This design was run with modified .lib files in place of the original ASAP7 PDK's. Gate delays, capacitances and power were changed (see the excerpt below), so these are not the results of the original ASAP7. The PDK's .lef, .gds and wire RC files are unchanged.

==> src/rtl/hd_pkg.sv <==
// Shared widths, mode encodings and FSM states for the hard-disk transfer controller.
package hd_pkg;

    localparam int SECTOR_W  = 4;
    localparam int TRACK_W   = 10;
    localparam int HD_ADDR_W = 14;
    localparam int HD_WORDS  = 16384;

    localparam logic MODE_LOAD  = 1'b0;
    localparam logic MODE_STORE = 1'b1;

    typedef enum logic [2:0] {
        IDLE,
        RD_ADDR,
        RD_WAIT,
        MEM_WR,
        MR_ADDR,
        MR_WAIT,
        HD_WR,
        DONE
    } state_t;

endpackage

==> src/rtl/hd_addr_gen.sv <==
// 14-bit {sector, track} address register with load/increment, plus the
// end-of-disk range comparator for a requested block.
module hd_addr_gen
    import hd_pkg::*;
(
    input  logic                 clock,
    input  logic                 reset,
    input  logic                 load,
    input  logic                 inc,
    input  logic [HD_ADDR_W-1:0] load_addr,
    input  logic [9:0]           count,
    output logic [HD_ADDR_W-1:0] addr,
    output logic                 range_ok
);

    logic [HD_ADDR_W:0] end_addr;

    // One extra bit so a block ending exactly at the last word is still legal.
    assign end_addr = {1'b0, load_addr} + {{(HD_ADDR_W-9){1'b0}}, count};
    assign range_ok = (end_addr <= (HD_ADDR_W+1)'(HD_WORDS));

    always_ff @(posedge clock) begin
        if (reset) begin
            addr <= '0;
        end else if (load) begin
            addr <= load_addr;
        end else if (inc) begin
            addr <= addr + HD_ADDR_W'(1);
        end
    end

endmodule

==> src/rtl/hd_transfer_ctrl.sv <==
// Initiator for block word copies between the hard disk and word memory.
//   state   | meaning
//   IDLE    | waiting for start; addresses hold last value
//   RD_ADDR | present HD address for the next LOAD word
//   RD_WAIT | HD_LAT cycles of HD latency, capture hdDataR on the last
//   MEM_WR  | write buffered word to memory, advance addresses
//   MR_ADDR | present memory address for the next STORE word
//   MR_WAIT | MEM_LAT cycles of memory latency, capture memDataR on the last
//   HD_WR   | write buffered word to HD, advance addresses
//   DONE    | one-cycle completion pulse
module hd_transfer_ctrl
    import hd_pkg::*;
#(
    parameter int MEM_ADDR_W = 8,
    parameter int HD_LAT     = 2,
    parameter int MEM_LAT    = 1
) (
    input  logic                  clock,
    input  logic                  reset,
    input  logic                  start,
    input  logic                  mode,
    input  logic [SECTOR_W-1:0]   sectorIn,
    input  logic [TRACK_W-1:0]    trackIn,
    input  logic [MEM_ADDR_W-1:0] memBase,
    input  logic [9:0]            wordCount,
    output logic [SECTOR_W-1:0]   hdSector,
    output logic [TRACK_W-1:0]    hdTrack,
    output logic [31:0]           hdDataW,
    output logic                  hdFlag,
    input  logic [31:0]           hdDataR,
    output logic [MEM_ADDR_W-1:0] memAddr,
    output logic [31:0]           memDataW,
    output logic                  memWe,
    input  logic [31:0]           memDataR,
    output logic                  busy,
    output logic                  done,
    output logic                  error
);

    localparam int MEM_SUM_W = ((MEM_ADDR_W > 10) ? MEM_ADDR_W : 10) + 1;

    state_t                 state, state_nxt;
    logic                   accept;
    logic                   step;
    logic                   hd_range_ok;
    logic                   range_ok;
    logic [MEM_SUM_W-1:0]   mem_end;
    logic [HD_ADDR_W-1:0]   hd_addr;
    logic [MEM_ADDR_W-1:0]  mem_addr_q;
    logic [31:0]            buffer;
    logic [9:0]             remaining;
    logic [3:0]             wait_cnt;
    logic                   error_q;

    hd_addr_gen u_addr_gen (
        .clock     (clock),
        .reset     (reset),
        .load      (accept),
        .inc       (step),
        .load_addr ({sectorIn, trackIn}),
        .count     (wordCount),
        .addr      (hd_addr),
        .range_ok  (hd_range_ok)
    );

    assign mem_end  = MEM_SUM_W'(memBase) + MEM_SUM_W'(wordCount);
    assign range_ok = hd_range_ok && (mem_end <= MEM_SUM_W'(2 ** MEM_ADDR_W));

    always_ff @(posedge clock) begin
        if (reset) begin
            state <= IDLE;
        end else begin
            state <= state_nxt;
        end
    end

    always_comb begin
        state_nxt = state;
        accept    = 1'b0;
        step      = 1'b0;
        case (state)
            IDLE: begin
                if (start) begin
                    accept = 1'b1;
                    if (!range_ok || wordCount == 10'd0) begin
                        state_nxt = DONE;
                    end else if (mode == MODE_STORE) begin
                        state_nxt = MR_ADDR;
                    end else begin
                        state_nxt = RD_ADDR;
                    end
                end
            end
            RD_ADDR: state_nxt = RD_WAIT;
            RD_WAIT: if (wait_cnt == 4'd0) state_nxt = MEM_WR;
            MEM_WR: begin
                step      = 1'b1;
                state_nxt = (remaining == 10'd1) ? DONE : RD_ADDR;
            end
            MR_ADDR: state_nxt = MR_WAIT;
            MR_WAIT: if (wait_cnt == 4'd0) state_nxt = HD_WR;
            HD_WR: begin
                step      = 1'b1;
                state_nxt = (remaining == 10'd1) ? DONE : MR_ADDR;
            end
            DONE:    state_nxt = IDLE;
            default: state_nxt = IDLE;
        endcase
    end

    // Wait counter is loaded in the address state so it reaches zero on the
    // last latency cycle, which is where the read data is captured.
    always_ff @(posedge clock) begin
        if (reset) begin
            mem_addr_q <= '0;
            buffer     <= '0;
            remaining  <= '0;
            wait_cnt   <= '0;
            error_q    <= 1'b0;
        end else begin
            if (accept) begin
                mem_addr_q <= memBase;
                remaining  <= wordCount;
                error_q    <= !range_ok;
            end
            case (state)
                RD_ADDR: wait_cnt <= 4'(HD_LAT - 1);
                MR_ADDR: wait_cnt <= 4'(MEM_LAT - 1);
                RD_WAIT: begin
                    if (wait_cnt == 4'd0) buffer <= hdDataR;
                    else                  wait_cnt <= wait_cnt - 4'd1;
                end
                MR_WAIT: begin
                    if (wait_cnt == 4'd0) buffer <= memDataR;
                    else                  wait_cnt <= wait_cnt - 4'd1;
                end
                MEM_WR, HD_WR: begin
                    mem_addr_q <= mem_addr_q + MEM_ADDR_W'(1);
                    remaining  <= remaining - 10'd1;
                end
                default: ;
            endcase
        end
    end

    assign hdSector = hd_addr[HD_ADDR_W-1:TRACK_W];
    assign hdTrack  = hd_addr[TRACK_W-1:0];
    assign hdDataW  = buffer;
    assign memDataW = buffer;
    assign memAddr  = mem_addr_q;
    assign hdFlag   = (state == HD_WR);
    assign memWe    = (state == MEM_WR);
    assign busy     = (state != IDLE);
    assign done     = (state == DONE);
    assign error    = error_q;

endmodule

==> config.mk <==
export PLATFORM = asap7
export DESIGN_NAME = hd_transfer_ctrl
export DESIGN_NICKNAME = d
export VERILOG_FILES = /design/src/rtl/hd_pkg.sv /design/src/rtl/hd_addr_gen.sv /design/src/rtl/hd_transfer_ctrl.sv
export SDC_FILE = /design/constraint.sdc
export NUM_CORES = 1
export LEC_CHECK = 0
export BC_NLDM_LIB_FILES = /design/modified/asap7sc7p5t_AO_RVT_FF_nldm_211120.lib /design/modified/asap7sc7p5t_INVBUF_RVT_FF_nldm_220122.lib /design/modified/asap7sc7p5t_OA_RVT_FF_nldm_211120.lib /design/modified/asap7sc7p5t_SIMPLE_RVT_FF_nldm_211120.lib /design/modified/asap7sc7p5t_SEQ_RVT_FF_nldm_220123.lib
export BUFFER_PORTS_ARGS = -buffer_cell BUFx4_ASAP7_75t_R
export CORE_MARGIN = 1
export CORE_UTILIZATION = 25
export CORNER = BC
export CTS_BUF_LIST = BUFx16f_ASAP7_75t_R
export DETAILED_ROUTE_END_ITERATION = 7
export PLACE_DENSITY = 0.47
export SYNTH_ARGS = -nofsm -noshare
export SYNTH_HDL_FRONTEND = slang
export SYNTH_SLANG_ARGS = --single-unit
==> constraint.sdc <==
# times in ps, capacitances in fF
create_clock -name clock -period 270 [get_ports clock]
set_clock_uncertainty 20 [all_clocks]
set_input_delay 13.5 -clock clock [delete_from_list [all_inputs] [get_ports clock]]
set_output_delay 13.5 -clock clock [all_outputs]
set_load 2 [all_outputs]
==> asap7_excerpts/config.mk <==
# Some lines of asap7/config.mk
# A value set with ?= is a default, which the design's own settings replace.
export DONT_USE_CELLS          = *x1p*_ASAP7* *xp*_ASAP7*
export DONT_USE_CELLS          += SDF* ICG*
export PLACE_DENSITY ?= 0.60
export MIN_ROUTING_LAYER       ?= M2
export MIN_CLK_ROUTING_LAYER   ?= M4
export MAX_ROUTING_LAYER       ?= M7
==> asap7_excerpts/tech.lef <==
# Some lines of asap7/lef/asap7_tech_1x_201209.lef
LAYER M2
  TYPE ROUTING ;
  DIRECTION HORIZONTAL ;
  WIDTH 0.018 ;
  PITCH 0.045 0.036 ;
END M2
LAYER M3
  TYPE ROUTING ;
  DIRECTION VERTICAL ;
  PITCH 0.036 ;
  WIDTH 0.018 ;
END M3
LAYER M4
  TYPE ROUTING ;
  DIRECTION HORIZONTAL ;
  PITCH 0.048 ;
  WIDTH 0.024 ;
END M4
LAYER M5
  TYPE ROUTING ;
  DIRECTION VERTICAL ;
  PITCH 0.048 ;
  WIDTH 0.024 ;
END M5
LAYER M6
  TYPE ROUTING ;
  DIRECTION HORIZONTAL ;
  PITCH 0.064 ;
  WIDTH 0.032 ;
END M6
LAYER M7
  TYPE ROUTING ;
  DIRECTION VERTICAL ;
  PITCH 0.064 ;
  WIDTH 0.032 ;
  TYPE ROUTING ;
  DIRECTION VERTICAL ;
END M7
# Some lines of asap7/lef/asap7sc7p5t_28_R_1x_220121a.lef
SITE asap7sc7p5t
  CLASS CORE ;
  SIZE 0.054 BY 0.270 ;
END asap7sc7p5t
==> asap7_excerpts/setRC.tcl <==
# Some lines of asap7/setRC.tcl
# Resistance in kohm and capacitance in fF, per um of wire. Final timing uses extracted values instead.
set_layer_rc -layer M2 -resistance 4.62311E-02 -capacitance 1.84542E-01
set_layer_rc -layer M3 -resistance 3.63251E-02 -capacitance 1.53955E-01
set_layer_rc -layer M4 -resistance 2.03083E-02 -capacitance 1.89434E-01
set_layer_rc -layer M5 -resistance 1.93005E-02 -capacitance 1.71593E-01
set_layer_rc -layer M6 -resistance 1.18619E-02 -capacitance 1.76146E-01
set_layer_rc -layer M7 -resistance 1.25311E-02 -capacitance 1.47030E-01
set_wire_rc -signal -resistance 3.23151E-02 -capacitance 1.73323E-01
set_wire_rc -clock -resistance 5.13971E-02 -capacitance 1.44549E-01
==> asap7_excerpts/modified/cells.lib <==
/* Modified .lib (not the original ASAP7 values) */
/* An excerpt, not the whole library; the values are the modified ones that the flow read. It holds,
   for a selection of cell families, the type with the most total area after synthesis of the first
   run. It also covers part of the worst setup path after layout of the first run. Some of that
   path's arcs have their delay table, with only the index points near the path's slews and loads.
   Where several tables fit an arc's edges, the slowest sets its delay; tables that set no delay on
   this path are left out. Further tables are examples, with their first few index points only.
   Units and nominal conditions, the same in each file, are given once. Other cells, attributes and
   tables are omitted. */
/* /design/modified/asap7sc7p5t_AO_RVT_FF_nldm_211120.lib (modified) */
library (asap7sc7p5t_AO_RVT_FF_nldm_211120) {
  delay_model : table_lookup;
  capacitive_load_unit (1,ff);
  leakage_power_unit : "1pW";
  time_unit : "1ps";
  voltage_unit : "1V";
  nom_voltage : 0.77;
  lu_table_template (delay_template_7x7_x1) {
    variable_1 : input_net_transition;
    variable_2 : total_output_net_capacitance;
  }
  power_lut_template (power_template_7x7_x1) {
    variable_1 : input_transition_time;
    variable_2 : total_output_net_capacitance;
  }
  cell (AO21x1_ASAP7_75t_R) {
    area : 0.08748;
    leakage_power () {
      value : 95.1375;
    }
    pin (Y) {
      direction : output;
      function : "(A1 * A2) + (B)";
      max_capacitance : 46.08;
      timing () {
        related_pin : "B";
        timing_sense : positive_unate;
        timing_type : combinational;
        when : "(!A1 * A2)";
        cell_fall (delay_template_7x7_x1) {
          index_1 ("5, 10");
          index_2 ("0.72, 1.44, 2.88");
          values ( \
            "13.1876, 15.1086, 18.4459", \
            "14.1686, 16.0912, 19.4186" \
          );
        }
      }
      internal_power () {
        related_pin : "B";
        when : "(!A1 * !A2)";
        rise_power (power_template_7x7_x1) {
          index_1 ("5, 10, 20");
          index_2 ("0.72, 1.44, 2.88");
          values ( \
            "0.150721, 0.157812, 0.163961", \
            "0.143484, 0.149319, 0.155683", \
            "0.139247, 0.144536, 0.151257" \
          );
        }
      }
    }
    pin (A1) {
      direction : input;
      capacitance : 0.644808;
    }
    pin (A2) {
      direction : input;
      capacitance : 0.65954;
    }
    pin (B) {
      direction : input;
      capacitance : 0.659842;
    }
  }
}
/* /design/modified/asap7sc7p5t_INVBUF_RVT_FF_nldm_220122.lib (modified) */
library (asap7sc7p5t_INVBUF_RVT_FF_nldm_211120) {
  lu_table_template (delay_template_7x7_x1) {
    variable_1 : input_net_transition;
    variable_2 : total_output_net_capacitance;
  }
  cell (BUFx2_ASAP7_75t_R) {
    area : 0.0729;
    leakage_power () {
      value : 108.723;
    }
    pin (Y) {
      direction : output;
      function : "A";
      max_capacitance : 92.16;
      timing () {
        related_pin : "A";
        timing_sense : positive_unate;
        timing_type : combinational;
        cell_rise (delay_template_7x7_x1) {
          index_1 ("5, 10");
          index_2 ("1.44, 2.88");
          values ( \
            "11.4214, 13.4798", \
            "12.7938, 14.8469" \
          );
        }
      }
    }
    pin (A) {
      direction : input;
      capacitance : 0.565501;
    }
  }
  cell (INVx1_ASAP7_75t_R) {
    area : 0.04374;
    leakage_power () {
      value : 37.1825;
    }
    pin (Y) {
      direction : output;
      function : "!A";
      max_capacitance : 46.08;
      timing () {
        related_pin : "A";
        timing_sense : negative_unate;
        timing_type : combinational;
        cell_rise (delay_template_7x7_x1) {
          index_1 ("5, 10");
          index_2 ("0.72, 1.44, 2.88, 5.76");
          values ( \
            "3.29476, 4.54755, 7.0007, 11.8392", \
            "4.23236, 5.61434, 8.05645, 12.9202" \
          );
        }
      }
    }
    pin (A) {
      direction : input;
      capacitance : 0.827296;
    }
  }
}
/* /design/modified/asap7sc7p5t_OA_RVT_FF_nldm_211120.lib (modified) */
library (asap7sc7p5t_OA_RVT_FF_nldm_211120) {
  lu_table_template (delay_template_7x7_x1) {
    variable_1 : input_net_transition;
    variable_2 : total_output_net_capacitance;
  }
  cell (OA211x2_ASAP7_75t_R) {
    area : 0.11664;
    leakage_power () {
      value : 121.956;
    }
    pin (Y) {
      direction : output;
      function : "(A1 * B * C) + (A2 * B * C)";
      max_capacitance : 92.16;
      timing () {
        related_pin : "A1";
        timing_sense : positive_unate;
        timing_type : combinational;
        cell_rise (delay_template_7x7_x1) {
          index_1 ("5, 10, 20");
          index_2 ("1.44, 2.88, 5.76");
          values ( \
            "12.9705, 14.9031, 18.0951", \
            "13.9217, 15.7902, 18.9975", \
            "15.7531, 17.667, 20.8622" \
          );
        }
      }
    }
    pin (A1) {
      direction : input;
      capacitance : 0.573636;
    }
    pin (A2) {
      direction : input;
      capacitance : 0.604644;
    }
    pin (B) {
      direction : input;
      capacitance : 0.463238;
    }
    pin (C) {
      direction : input;
      capacitance : 0.474097;
    }
  }
}
/* /design/modified/asap7sc7p5t_SIMPLE_RVT_FF_nldm_211120.lib (modified) */
library (asap7sc7p5t_SIMPLE_RVT_FF_nldm_250407) {
  lu_table_template (delay_template_7x7) {
    variable_1 : input_net_transition;
    variable_2 : total_output_net_capacitance;
  }
  power_lut_template (power_template_7x7) {
    variable_1 : input_transition_time;
    variable_2 : total_output_net_capacitance;
  }
  cell (AND2x2_ASAP7_75t_R) {
    area : 0.08748;
    cell_leakage_power : 101.442;
    leakage_power () {
      value : 101.442;
    }
    pin (Y) {
      direction : output;
      function : "(A * B)";
      max_capacitance : 92.16;
      timing () {
        related_pin : "B";
        timing_sense : positive_unate;
        timing_type : combinational;
        cell_fall (delay_template_7x7) {
          index_1 ("10, 20");
          index_2 ("1.44, 2.88");
          values ( \
            "14.6372, 16.746", \
            "17.6434, 19.7378" \
          );
        }
      }
      internal_power () {
        related_pin : "B";
        rise_power (power_template_7x7) {
          index_1 ("5, 10, 20");
          index_2 ("1.44, 2.88, 5.76");
          values ( \
            "0.883535, 0.91304, 0.941438", \
            "0.870175, 0.895965, 0.927237", \
            "0.853362, 0.869314, 0.90281" \
          );
        }
      }
    }
    pin (A) {
      direction : input;
      capacitance : 0.576838;
    }
    pin (B) {
      direction : input;
      capacitance : 0.588551;
    }
  }
  cell (MAJx2_ASAP7_75t_R) {
    area : 0.13122;
    cell_leakage_power : 100.611;
    leakage_power () {
      value : 100.611;
    }
    pin (Y) {
      direction : output;
      function : "(A * B) + (A * C) + (B * C)";
      max_capacitance : 92.16;
      timing () {
        related_pin : "C";
        timing_sense : positive_unate;
        timing_type : combinational;
        when : "(A * !B)";
        cell_rise (delay_template_7x7) {
          index_1 ("5, 10, 20, 40");
          index_2 ("2.88, 5.76, 11.52");
          values ( \
            "12.0426, 14.7364, 19.6135", \
            "12.7095, 15.4058, 20.2858", \
            "13.8849, 16.5798, 21.4614", \
            "15.6992, 18.4319, 23.3521" \
          );
        }
      }
    }
    pin (A) {
      direction : input;
      capacitance : 0.831712;
    }
    pin (B) {
      direction : input;
      capacitance : 1.57588;
    }
    pin (C) {
      direction : input;
      capacitance : 1.3571;
    }
  }
  cell (NAND2x1_ASAP7_75t_R) {
    area : 0.08748;
    cell_leakage_power : 49.6555;
    leakage_power () {
      value : 49.6555;
    }
    pin (Y) {
      direction : output;
      function : "(!A) + (!B)";
      max_capacitance : 46.08;
      timing () {
        related_pin : "A";
        timing_sense : negative_unate;
        timing_type : combinational;
        cell_fall (delay_template_7x7) {
          index_1 ("5, 10");
          index_2 ("0.72, 1.44, 2.88");
          values ( \
            "5.21573, 6.59568, 9.29559", \
            "6.00458, 7.53662, 10.2727" \
          );
        }
      }
    }
    pin (A) {
      direction : input;
      capacitance : 1.11135;
    }
    pin (B) {
      direction : input;
      capacitance : 1.11297;
    }
  }
  cell (NOR2x1_ASAP7_75t_R) {
    area : 0.08748;
    cell_leakage_power : 32.5698;
    leakage_power () {
      value : 32.5698;
    }
    pin (Y) {
      direction : output;
      function : "(!A * !B)";
      max_capacitance : 46.08;
      timing () {
        related_pin : "A";
        timing_sense : negative_unate;
        timing_type : combinational;
        cell_rise (delay_template_7x7) {
          index_1 ("5, 10, 20");
          index_2 ("0.72, 1.44");
          values ( \
            "5.49154, 7.02048", \
            "6.47794, 8.05568", \
            "7.74874, 9.62984" \
          );
        }
      }
    }
    pin (A) {
      direction : input;
      capacitance : 1.29643;
    }
    pin (B) {
      direction : input;
      capacitance : 1.31399;
    }
  }
  cell (OR3x1_ASAP7_75t_R) {
    area : 0.08748;
    cell_leakage_power : 72.8067;
    leakage_power () {
      value : 72.8067;
    }
    pin (Y) {
      direction : output;
      function : "(A) + (B) + (C)";
      max_capacitance : 46.08;
      timing () {
        related_pin : "A";
        timing_sense : positive_unate;
        timing_type : combinational;
        cell_rise (delay_template_7x7) {
          index_1 ("5, 10");
          index_2 ("0.72, 1.44");
          values ( \
            "6.69031, 8.08429", \
            "7.63277, 9.02852" \
          );
        }
      }
    }
    pin (A) {
      direction : input;
      capacitance : 0.575252;
    }
    pin (B) {
      direction : input;
      capacitance : 0.539605;
    }
    pin (C) {
      direction : input;
      capacitance : 0.568716;
    }
  }
  cell (XNOR2x2_ASAP7_75t_R) {
    area : 0.16038;
    cell_leakage_power : 185.238;
    leakage_power () {
      value : 185.238;
    }
    pin (Y) {
      direction : output;
      function : "(A * B) + (!A * !B)";
      max_capacitance : 92.16;
      timing () {
        related_pin : "A";
        timing_sense : non_unate;
        timing_type : combinational;
        cell_rise (delay_template_7x7) {
          index_1 ("5, 10, 20");
          index_2 ("1.44, 2.88, 5.76");
          values ( \
            "19.6985, 21.8526, 25.7198", \
            "20.7962, 22.9553, 26.8187", \
            "22.7173, 24.8737, 28.747" \
          );
        }
      }
    }
    pin (A) {
      direction : input;
      capacitance : 0.909082;
    }
    pin (B) {
      direction : input;
      capacitance : 0.852046;
    }
  }
}
/* /design/modified/asap7sc7p5t_SEQ_RVT_FF_nldm_220123.lib (modified) */
library (asap7sc7p5t_SEQ_RVT_FF_nldm_220123) {
  lu_table_template (delay_template_7x7) {
    variable_1 : input_net_transition;
    variable_2 : total_output_net_capacitance;
  }
  power_lut_template (passive_power_template_7x1) {
    variable_1 : input_transition_time;
  }
  cell (DFFHQNx1_ASAP7_75t_R) {
    area : 0.2916;
    leakage_power () {
      value : 94.9397;
    }
    pin (QN) {
      direction : output;
      function : "IQN";
      max_capacitance : 46.08;
      timing () {
        related_pin : "CLK";
        timing_sense : non_unate;
        timing_type : rising_edge;
        cell_rise (delay_template_7x7) {
          index_1 ("5, 10");
          index_2 ("0.72, 1.44, 2.88");
          values ( \
            "26.6664, 29.2981, 33.601", \
            "27.909, 30.5092, 34.817" \
          );
        }
      }
    }
    pin (CLK) {
      direction : input;
      capacitance : 0.485469;
      internal_power () {
        when : "(!D * !QN)";
        fall_power (passive_power_template_7x1) {
          index_1 ("5, 10");
          values ( \
            "0.795632, 0.78921" \
          );
        }
      }
    }
    pin (D) {
      direction : input;
      capacitance : 0.577855;
    }
    ff (IQN,IQNN) {
      clocked_on : "CLK";
      next_state : "!D";
    }
  }
}
Results with the modified .lib:
* Word-level counts from Yosys, hierarchy flattened *
Cells that the tools add are included.

word-level totals
  logic and storage cells = 65
  ROM bits = 0
  output and inout bits = 91
  bits in latches = 0
  bits of input ports = 100
  memories kept = 0
  bits in registers = 72
  memory bits (writable) = 0

operators by class
  add/subtract/negate cells = 6
  magnitude comparators = 2
  eq/ne operators = 12
  bitwise gates (word level) = 0
  reduce and logical (&&, ||, !) cells = 16
  multiply operators = 0
  divide/modulo/power cells = 0
  shift-type cells = 0
  muxes and demuxes = 22

operator list
  cell                                                                                count
  32-bit 2-to-1 mux                                                                   2
  32-bit one-hot mux with 2 select lines                                              1
  14-bit 2-to-1 mux                                                                   2
  3-bit one-hot mux with 8 select lines                                               1
  10-bit 2-to-1 mux                                                                   2
  3-bit 2-to-1 mux                                                                    6
  8-bit 2-to-1 mux                                                                    2
  14-bit by 10-bit adder with 15-bit output                                           1
  15-bit less-or-equal comparator (second input constant)                             1
  14-bit by 1-bit adder with 14-bit output (second input constant)                    1
  3-bit equality test (second input constant)                                         4
  4-bit one-hot mux with 3 select lines                                               1
  8-bit by 10-bit adder with 11-bit output                                            1
  11-bit by 9-bit less-or-equal comparator with 1-bit output (second input constant)  1
  10-bit by 1-bit equality test with 1-bit output (second input constant)             1
  10-bit logical NOT                                                                  1
  10-bit by 1-bit subtractor with 10-bit output (second input constant)               1
  8-bit by 1-bit adder with 8-bit output (second input constant)                      1
  2-bit inequality test (second input constant)                                       4
  3-bit by 2-bit equality test with 1-bit output (second input constant)              2
  3-bit AND reduction                                                                 2
  2-bit nonzero test                                                                  3
  3-bit nonzero test                                                                  2
  4-bit logical NOT                                                                   1
  other kinds (11)                                                                    14

* Logic depth before layout (Yosys ltp) *
Gate-level depths: netlist of the first run.

  word-level depth = 8
  gate-level depth with buffers = 14
  mapped depth without buffers = 13

* Modules after synthesis *
A second synthesis of the first run with hierarchy kept.

unflattened totals
  cell total of the unflattened synthesis = 700
  area total of the unflattened synthesis = 81.079 um^2

by module, submodules not included
  module            times used  cells an instance  area each (um^2)  seq. area each (um^2)
  hd_transfer_ctrl  1           513                58.743            16.913
  hd_addr_gen       1           187                22.337            4.082

* Least setup slack after synthesis of the first run *
No wires, ideal clock.

  path type = input-to-reg
  start = in wordCount[0]
  end = reg state[0]
  cell stages on the path = 14
  required time = 244.3 ps
  setup slack = 25.0 ps
  setup time = 5.7 ps
  data arrival time = 219.3 ps
  buffers on the path = 1
  cell sequence = BUFx3 > AO31x2 > AND2x2 > INVx1 > FAx1 > MAJx2 > MAJx2 > XNOR2x2 > AND4x1 > AND4x1 > MAJx2 > AND4x1 > AO21x1 > NAND2x1

between the ends
  word-level cells in the longest chain between the ends = 8
  elaborated cells on any way between the ends = 11
  those cells by class = add/sub: 2; order compare: 2; mux: 3; reduce/logical: 4

RTL lines
  item                                                                                                           line                                       RTL
  start: declaration                                                                                             hd_transfer_ctrl.sv:25                     input logic [9:0] wordCount,
  14-bit by 10-bit adder with 15-bit output or 8-bit by 10-bit adder with 11-bit output (tied branches)          hd_addr_gen.sv:19, hd_transfer_ctrl.sv:66
  15-bit less-or-equal comparator or 11-bit by 9-bit less-or-equal comparator with 1-bit output (tied branches)  hd_addr_gen.sv:20, hd_transfer_ctrl.sv:67
  1-bit logical AND                                                                                              hd_transfer_ctrl.sv:67                     assign range_ok = hd_range_ok && (mem_end <= MEM_SUM_W'(2 ** MEM_ADDR_W));
  1-bit logical NOT                                                                                              hd_transfer_ctrl.sv:85                     if (!range_ok || wordCount == 10'd0) begin
  1-bit logical OR *                                                                                             hd_transfer_ctrl.sv:85
  3-bit 2-to-1 mux *                                                                                             hd_transfer_ctrl.sv:85
  3-bit 2-to-1 mux *                                                                                             hd_transfer_ctrl.sv:83                     if (start) begin
  3-bit one-hot mux with 8 select lines *                                                                        hd_transfer_ctrl.sv:81                     case (state)
  end signal: assignment                                                                                         hd_transfer_ctrl.sv:73                     state <= state_nxt;
  end: declaration                                                                                               hd_transfer_ctrl.sv:42                     state_t state, state_nxt;

Mark *: on every way between the ends. The rest lies on a longest branch, timed or not. The select of a mux whose other input is x is not followed.
A chain may end at the register's enable or synchronous reset.

* Final worst setup path of the first run *
  start = in memBase[1]
  end = reg state[0]

between the ends
  word-level cells in the longest chain between the ends = 8

RTL lines
  item                                                        line                    RTL
  start: declaration                                          hd_transfer_ctrl.sv:24  input logic [MEM_ADDR_W-1:0] memBase,
  8-bit by 10-bit adder with 11-bit output                    hd_transfer_ctrl.sv:66  assign mem_end = MEM_SUM_W'(memBase) + MEM_SUM_W'(wordCount);
  11-bit by 9-bit less-or-equal comparator with 1-bit output  hd_transfer_ctrl.sv:67
  1-bit logical AND                                           hd_transfer_ctrl.sv:67
  1-bit logical NOT                                           hd_transfer_ctrl.sv:85
  1-bit logical OR                                            hd_transfer_ctrl.sv:85
  3-bit 2-to-1 mux                                            hd_transfer_ctrl.sv:85
  3-bit 2-to-1 mux                                            hd_transfer_ctrl.sv:83
  3-bit one-hot mux with 8 select lines                       hd_transfer_ctrl.sv:81

No other way between the ends. The select of a mux whose other input is x is not followed.

* Cells and area after synthesis of the first run, for the excerpt's cell types *
instances and area
  library cell      count  area of all instances (um^2)
  DFFHQNx1          72     20.995
  AO21x1            109    9.535
  AND2x2            64     5.599
  BUFx2             70     5.103
  OA211x2           38     4.432
  INVx1             88     3.849
  XNOR2x2           18     2.887
  OR3x1             22     1.925
  MAJx2             13     1.706
  NAND2x1           15     1.312
  NOR2x1            13     1.137
  other types (28)  181    20.820
  all cells         703    79.301

* Slew, load and delay along the final worst setup path of the first run *
With extracted wires. A load is pins plus wire; the timer also models wire resistance, so a delay can differ from the table's value at that load.

launch
  path type = input-to-reg
  arrival at the input port = 13.5 ps

arc by arc
  library cell  arc        transitions   wire delay to the input (ps)  input slew (ps)  fanout  load (fF)  arc delay (ps)  arrival at the output (ps)
  BUFx2         A -> Y     fall -> fall  0.0                           0.1              1       0.61       9.4             22.9
  BUFx4         A -> Y     fall -> fall  0.0                           4.4              4       3.96       17.4            40.4
  AO21x1        B -> Y     fall -> fall  0.4                           9.8              3       2.32       18.0            58.7
  AND2x2        B -> Y     fall -> fall  0.2                           13.3             2       2.32       16.8            75.7
  INVx1         A -> Y     fall -> rise  0.3                           9.0              1       2.20       6.6             82.6
  FAx1          CI -> CON  rise -> fall  0.2                           10.0             2       2.46       12.0            94.7
  MAJx2         C -> Y     fall -> fall  0.2                           19.8             1       1.41       14.1            109.0
  MAJx2         C -> Y     fall -> fall  0.1                           5.4              2       2.53       13.0            122.2
  XNOR2x2       A -> Y     fall -> rise  0.2                           7.2              1       0.69       19.1            141.4
  AND4x1        D -> Y     rise -> rise  0.1                           6.3              1       0.86       20.9            162.3
  AND4x1        D -> Y     rise -> rise  0.1                           10.4             1       1.56       23.9            186.3
  MAJx2         C -> Y     rise -> rise  0.2                           14.6             4       3.23       13.3            199.8
  AND4x1        C -> Y     rise -> rise  0.5                           9.2              1       0.70       20.5            220.8
  AO21x1        A2 -> Y    rise -> rise  0.1                           9.5              1       0.58       11.6            232.5
  BUFx2         A -> Y     rise -> rise  0.0                           6.2              1       1.16       11.3            243.8
  NAND2x1       A -> Y     rise -> fall  0.1                           6.0              1       0.62       5.2             249.0

at the end point
  data arrival time = 249.1 ps
  required time = 278.7 ps
  setup slack = 29.6 ps

Results with the modified .lib:
==> results of run 1 <==
placed cells by master, fill, tap and decap left out, types with 2 or more instances in the layout:
cell      synthesis  layout
AOI221x1          2       2
XOR2x2           13      13
BUFx4             0     190
AOI211x1          2       2
NOR3x1            3       3
AND4x2            2       2
INVx4             0       3
NOR2x1           13      13
INVx2             0       4
OR4x1             7       7
OR2x2            14      14
AND2x2           64      64
OA21x2           31      31
NAND2x1          15      15
OAI21x1          10      10
OR5x1             3       3
AO31x2            2       2
BUFx2            70      85
AOI21x1           9       9
AND3x1           29      29
MAJx2            13      13
AO21x1          109     109
INVx1            88      88
OR3x1            22      22
BUFx3             6      15
AO22x1            4       4
XOR2x1            2       2
DFFHQNx1         72      72
OA211x2          38      38
XNOR2x2          18      18
AND4x1           17      17
AO32x1            9       9
BUFx16f           0       9
AO221x1           5       5
flip-flops by register name (all words and copies together) (netlist names):
| signal | flops |
|---|---|
| wait_cnt | 4 |
| memAddr | 8 |
| error | 1 |
| remaining | 10 |
| u_addr_gen.addr | 14 |
| hdDataW | 32 |
| state | 3 |
cell type report:
| cell class | instances | share of cell area [%] |
|---|---|---|
| multi-input combinational | 463 | 45.0 |
| timing repair buffer | 291 | 25.2 |
| sequential | 72 | 19.5 |
| inverter | 88 | 3.58 |
| tap | 130 | 3.53 |
| clock buffer | 9 | 2.69 |
| clock inverter | 7 | 0.462 |
report_power, final:
part	switching (mW)	internal, mW
clock network	0.199	0.406
logic	0.815	1.32
registers	0.108	0.743
logic make-up after synthesis:
family | count (synthesis) | synth area share [%]
AND/OR/NAND/NOR | 191 | 22.1
buffers and inverters | 168 | 12.6
flip-flops | 72 | 26.5
XOR/XNOR | 34 | 6.93
AO/OA/AOI/OAI | 224 | 29.5
adder cells (fa/ha/maj) | 14 | 2.41
critical path, cell delays in order:
cell     delay (ps)
BUFx2             9
BUFx4            17
AO21x1           18
AND2x2           17
INVx1             7
FAx1             12
MAJx2            14
MAJx2            13
XNOR2x2          19
AND4x1           21
AND4x1           24
MAJx2            13
AND4x1           20
AO21x1           12
BUFx2            11
NAND2x1           5
final timing paths:
check,startpoint,end,slack (ps),cells after the start
hold / removal,memDataR[10],hdDataW[10],2,4
setup reg to reg,state[2],remaining[9],51,9
setup / recovery,memBase[1],state[0],30,16
hold reg to reg,wait_cnt[3],wait_cnt[3],14,2
layer usage:
layer | track usage [%] | share of wire, %
M6 | 0 | 0
M7 | 0 | 0
M5 | 1.55 | 2.7
M2 | 17.2 | 42
M4 | 2.43 | 10
M3 | 13.7 | 45
metrics by stage:
| stage | cells | cell area [µm²] | hold WS [ps] |
|---|---|---|---|
| 6_report | 1060 | 107 | 1.72 |
| 5_1_grt | 1060 | 107 | 0.221 |
| 4_1_cts | 1059 | 107 | 0.0651 |
| 3_5_place_dp | 959 | 97.8 | 12.9 |
| 3_3_place_gp | 959 | 97.8 | 13.5 |
| 2_1_floorplan | 703 | 79.3 | 4.67 |
timing repair:
item | CTS | global route
hold buffers | 84 | 1
gates resized for setup | 0 | 0
setup buffers | 0 | 0
endpoints found under the hold margin | 67 | 1
==> reports/qor.txt, run 1 <==
Commonest cells post-synth: 109 x AO21x1, 88 x INVx1, 72 x DFFHQNx1, 70 x BUFx2, 64 x AND2x2
Core Area: 312 µm²
Via Count: 7,002
leakage: 77.8 nW
layout cell share with drive strength beyond 1: 54.2%
CTS tree: done
Post-route DRC: 0
Max Root-Sink Buffers: 2
Worst Path Max Fanout: 4
# clock sinks: 72
Post-Place Worst Slack: 14.9 ps
Async SR Flop Fraction: 0%
CP Class: input port to flop
Routed Wire Length: 2.36 mm
M3 wire len: 1.05 mm
maximum number of pins on one net before global-route repair: 34
vias in the first global route: 6,600
max-slew violations: 0
average size of a mapped cell: 0.113 µm²
setup violators final: 0
Synth Instances: 703
Least-Margin Pin Slew: 120 ps
Crit. End Element: flop
Die ar.: 392 µm²
final hold vios: 0
Tcrit/Tclk final: 89.0%
total gr overflow: 0
gr usage total: 7.16%
Final HPWL DP: 1.70 mm
DRT iter0 DRCs: 126
Die Y: 19.8 µm
clock root buffer: BUFx16f
slew margin rel.: 62.6%
Post-Syn Nets: 804
Final ANT Viol Nets: 0
Cell variety after synth: 39
gpl congestion: 0.544
Yosys top cell area share: 26.5%
clock latency on the worst-skew pair: 35 ps
top-count cell post-synth: AO21x1
Ant. Diodes: 0
Worst-path clk slew: 9 ps
Fill cells: 1,501
Total Neg Setup Slack: 0 ps
Synth warnings: 1
min cycle time layout: 240 ps
most common flop cell mapped by yosys: DFFHQNx1
Initial Util: 25.4%
CTS HTree Levels: 3
CP startpoint kind: input port
worst endpoint data arrival time: 249 ps
Max Cap Viol: 0
area of the mapped netlist: 79.3 µm²
IO Pins: 191
Synth area leaders: DFFHQNx1 26%, AO21x1 12%, AND2x2 7.1%, BUFx2 6.4%, OA211x2 5.6%
vias per cell: 6.61
RSZ-0062 raised after global routing: false
Total Power: 3.59 mW
first-pass GRT wire length: 3.56 mm
Port Buffers: 190
PwrDens: 33,400 nW/µm²
Final WS setup: 29.6 ps
drt pass-1 iters: 6
WL M2: 1.00 mm
WL M4: 239 µm
class of the worst hold path: input port to flop
Row Count: 65
status: finished clean
WL/cell: 2.23 µm
Worst Path Required: 279 ps
maximum vdd ir drop: 8.14 mV
fin nets: 1,026
register area: 21.0 µm²
Peak Freq: 4160 MHz
cell taking the most area after synthesis: DFFHQNx1
flops & latches, synth: 72
CTS Buf Count: 9
Die X: 19.8 µm
area grow syn2layout: 35.4%
area of the multi-input gates: 48.3 µm²
final core utilization: 34.4%
Seq/Total Area, Yosys: 26.5%
Note: power is estimated with default switching activity, not from simulation.
==> run 2, diff against run 1 <==
--- a/config.mk
+++ b/config.mk
@@ -12,3 +12,3 @@
 export CORNER = BC
-export CTS_BUF_LIST = BUFx16f_ASAP7_75t_R
+export CTS_BUF_LIST = BUFx2_ASAP7_75t_R BUFx4_ASAP7_75t_R BUFx8_ASAP7_75t_R
 export DETAILED_ROUTE_END_ITERATION = 7
==> constraint.sdc (replaced) <==
# times in ps, capacitances in fF
create_clock -name clock -period 270 [get_ports clock]
set_clock_uncertainty 20 [all_clocks]
set_input_delay 54 -clock clock [delete_from_list [all_inputs] [get_ports clock]]
set_output_delay 54 -clock clock [all_outputs]
set_load 2 [all_outputs]
Results with the modified .lib:
==> run 2 against run 1 <==
Against the previous run: flip-flop and latch count did not move; global-route usage fell by 0.22 points; sequential share of layout area grew 1.4 points; core utilization is 2.2 points lower; first-iteration DRC count unchanged; sequential power is 0.7% lower; combinational power hardly changed.
==> reports/qor.txt, run 2 (synthesis gave the netlist of run 1 again) <==
status: finished clean
WL M4: 236 µm
Final ANT Viol Nets: 0
vias in the first global route: 6,210
WP buf/inv: 2
area grow syn2layout: 26.6%
Max Root-Sink Buffers: 2
M3 wire len: 991 µm
worst endpoint data arrival time: 257 ps
WL M2: 995 µm
CTS Buf Count: 9
leakage: 71.5 nW
RSZ-0062 raised after global routing: false
CTS tree: done
slew margin rel.: 76.8%
CP startpoint kind: input port
Largest register FFs: 32
Tcrit/Tclk final: 88.4%
most frequent cells in the layout: 199 x BUFx4, 109 x AO21x1, 87 x INVx1, 72 x DFFHQNx1, 63 x AND2x2
Least-Margin Pin Slew: 74.4 ps
Setup Buffers After CTS: 0
max-slew violations: 0
final hold vios: 0
Routed Wire Length: 2.29 mm
Resized cells post-CTS: 0
Worst Path Required: 288 ps
min cycle time layout: 239 ps
CTS HTree Levels: 3
Row Count: 65
first-pass GRT wire length: 3.42 mm
Port Buffers: 190
cell family with most CP delay: simple AND/OR/NAND/NOR gates
Placed Cells: 972
Worst-path clk slew: 18 ps
Peak Freq: 4190 MHz
Max Cap Viol: 0
Worst path slowest cell: AND4x1
maximum number of pins on one net before global-route repair: 35
Core Area: 312 µm²
Post-Place Worst Slack: -12.5 ps
Initial Util: 25.4%
Die X: 19.8 µm
CP Class: input port to flop
total gr overflow: 0
layout cell share with drive strength beyond 1: 50.4%
vias per cell: 6.73
Total Neg Setup Slack: 0 ps
clock root buffer: BUFx4
setup violators final: 0
maximum vdd ir drop: 4.73 mV
Final HPWL DP: 1.73 mm
fin nets: 954
gpl congestion: 0.534
commonest non-fill, non-tap cell in the layout: BUFx4
Die Y: 19.8 µm
class of the worst hold path: input port to flop
finished layout cell area: 100 µm²
# clock sinks: 72
PwrDens: 32,100 nW/µm²
Area after DPL: 99.1 µm²
post-route insts no fill: 987
WL/cell: 2.32 µm
Worst Path Max Fanout: 4
IO Pins: 191
clock latency on the worst-skew pair: 43 ps
Post-route DRC: 0
Via Count: 6,647
Ant. Diodes: 0
Final WS setup: 31.4 ps
# hold bufs at CTS: 0
DRT iter0 DRCs: 126
Fill cells: 1,537
drt pass-1 iters: 4
Crit. End Element: flop
CP max stage delay: 21 ps
gr usage total: 6.94%
Cell Chain, Critical Path: BUFx4, AO21x1, AND2x4, INVx2, FAx1, MAJx2, MAJx2, XNOR2x2, AND4x1, AND4x1, MAJx2, AND4x1, AO21x1, NAND2x1
Die ar.: 392 µm²
[run 2: cell count changes in the layout (fill, tap and decap cells not counted), sizes merged]
cell  before  now
BUF      300  228
INV       95   94
[run 2: layout make-up]
type | instances | area (µm²) | area share, %
timing repair buffer | 219 | 22.0 | 22.0
inverter | 88 | 3.86 | 3.85
clock inverter | 6 | 0.379 | 0.378
clock buffer | 9 | 0.919 | 0.915
tap | 130 | 3.79 | 3.78
sequential | 72 | 21.0 | 20.9
multi-input combinational | 463 | 48.4 | 48.2
[run 2: power by group]
| group | internal, mW | switching [mW] |
|---|---|---|
| logic | 1.30 | 0.809 |
| clock network | 0.114 | 0.152 |
| registers | 0.737 | 0.109 |
| total | 2.15 | 1.07 |
[run 2: worst paths after layout]
kind,slack [ps],from,depth (start not counted),endpoint
max,31,memBase[1],14,state[0]
min reg2reg,13,error,1,error
max reg2reg,48,state[2],9,remaining[9]
min,12,reset,2,u_addr_gen.addr[7]
[run 2: routing by layer]
metal	up-vias	share of wire [%]	GRT usage, %
M1	2675	-	-
M2	3564	43	16.6
M3	340	43	13.0
M4	68	10	2.81
M5	0	3.1	1.41
M6	0	0	0
M7	-	0	0
[run 2: stage by stage]
step	utilization [%]	power [mW]	hold WS, ps
floorplan	-	2.46	11.8
global placement	31.8	2.99	13.0
detailed placement	31.8	2.98	12.7
CTS	32.2	3.24	11.3
global route	32.2	3.33	12.0
finish	32.2	3.22	12.2
==> run 3, diff against run 2 <==
Settings changed: RECOVER_POWER set to 50.
Results with the modified .lib:
==> run 3 against run 2 <==
Against the previous run: non-clock buffer count did not move; sequential share of layout area barely moved; design area barely moved; global-route usage did not move; flip-flop and latch count did not move; largest power group unchanged; highest routed layer unchanged.
==> reports/qor.txt, run 3 (synthesis gave the netlist of run 1 again) <==
status: finished clean
Routed Wire Length: 2.29 mm
Worst path slowest cell: AND4x1
drt pass-1 iters: 4
Max Cap Viol: 0
Worst Path Required: 288 ps
hold_sp: reset
Tcrit/Tclk final: 88.4%
first-pass GRT wire length: 3.42 mm
worst endpoint data arrival time: 257 ps
Row Count: 65
Setup Buffers After CTS: 0
min cycle time layout: 239 ps
Ant. Diodes: 0
clock latency on the worst-skew pair: 43 ps
CP max stage delay: 21 ps
gr usage total: 6.94%
WP buf/inv: 2
setup violators final: 0
Largest register FFs: 32
Cell Chain, Critical Path: BUFx4, AO21x1, AND2x4, INVx2, FAx1, MAJx2, MAJx2, XNOR2x2, AND4x1, AND4x1, MAJx2, AND4x1, AO21x1, NAND2x1
DRT iter0 DRCs: 114
clock root buffer: BUFx4
Final ANT Viol Nets: 0
commonest non-fill, non-tap cell in the layout: BUFx4
leakage: 71.5 nW
worst reg2reg startpoint: state[0]
CP startpoint kind: input port
WL/cell: 2.32 µm
RSZ-0062 raised after global routing: false
final hold vios: 0
cell family with most CP delay: simple AND/OR/NAND/NOR gates
CTS tree: done
Core Area: 312 µm²
Peak Freq: 4190 MHz
Post-Place Worst Slack: -12.5 ps
Final WS setup: 31.3 ps
# hold bufs at CTS: 0
Fill cells: 1,537
max-slew violations: 0
Resized cells post-CTS: 0
CP Class: input port to flop
Crit. End Element: flop
Total Power: 3.22 mW
PwrDens: 32,100 nW/µm²
# clock sinks: 72
IO Pins: 191
Initial Util: 25.4%
crit path from: memBase[1]
Die Y: 19.8 µm
most frequent cells in the layout: 199 x BUFx4, 109 x AO21x1, 87 x INVx1, 72 x DFFHQNx1, 63 x AND2x2
Least-Margin Pin Slew: 74.3 ps
vias in the first global route: 6,210
setup slack, reg-to-reg: 47 ps
CTS HTree Levels: 3
layout cell share with drive strength beyond 1: 50.4%
Max Root-Sink Buffers: 2
Die ar.: 392 µm²
maximum vdd ir drop: 4.74 mV
Hold Slack: 11.7 ps
Total Neg Setup Slack: 0 ps
Final HPWL DP: 1.73 mm
class of the worst hold path: input port to flop
Worst-path clk slew: 18 ps
final core utilization: 32.2%
gpl congestion: 0.534
slew margin rel.: 76.8%
Via Count: 6,691
Die X: 19.8 µm
area grow syn2layout: 26.6%
maximum number of pins on one net before global-route repair: 35
total gr overflow: 0
vias per cell: 6.78
Worst Path Max Fanout: 4
Post-route DRC: 0
fin nets: 954
CTS Buf Count: 9
Port Buffers: 190
-- run 3: worst paths after layout --
path                              to  depth (start not counted)
setup / recovery            state[0]                         14
hold / removal    u_addr_gen.addr[7]                          2
setup reg to reg        remaining[9]                          9
hold reg to reg                error                          1
-- run 3: metal layers --
layer | up-vias | global-route usage (%) | wire length (µm) | part of all wire (%)
M7 | - | 0 | 0 | 0
M3 | 347 | 13.0 | 990 | 43
M1 | 2674 | - | - | -
M6 | 0 | 0 | 0 | 0
M5 | 0 | 1.41 | 70 | 3.1
M4 | 68 | 2.81 | 238 | 10
M2 | 3602 | 16.6 | 989 | 43
-- run 3: area by class of cell --
type	instances	area, µm²	share of cell area (%)
Timing Repair Buffer	219	22.0	21.9
Clock inverter	6	0.379	0.378
Tap cell	130	3.79	3.78
Multi-Input combinational cell	463	48.4	48.2
Sequential cell	72	21.0	20.9
Inverter	88	3.86	3.85
Clock buffer	9	0.919	0.915
-- run 3: worst register-to-register path: cells and delay by family, from the launching register on --
kind	cells	stage delay (ps)
AO/OA/AOI/OAI	2	28
buffers and inverters	1	24
flip-flops	1	36
AND/OR/NAND/NOR	6	113
-- run 3: per-stage QoR --
stage / cells / cell area (µm²)
after detailed placement: 972 / 99.1
after global placement: 972 / 99.1
after global routing: 987 / 100
after CTS: 987 / 100
final: 987 / 100
after floorplan: 703 / 79.7
-- run 3: power breakdown --
group / total [mW] / leakage (nW) / switching, mW / internal [mW]
Clock: 0.266 / 1.12 / 0.152 / 0.114
Sequential: 0.846 / 7.39 / 0.109 / 0.737
Combinational: 2.11 / 63.0 / 0.809 / 1.30
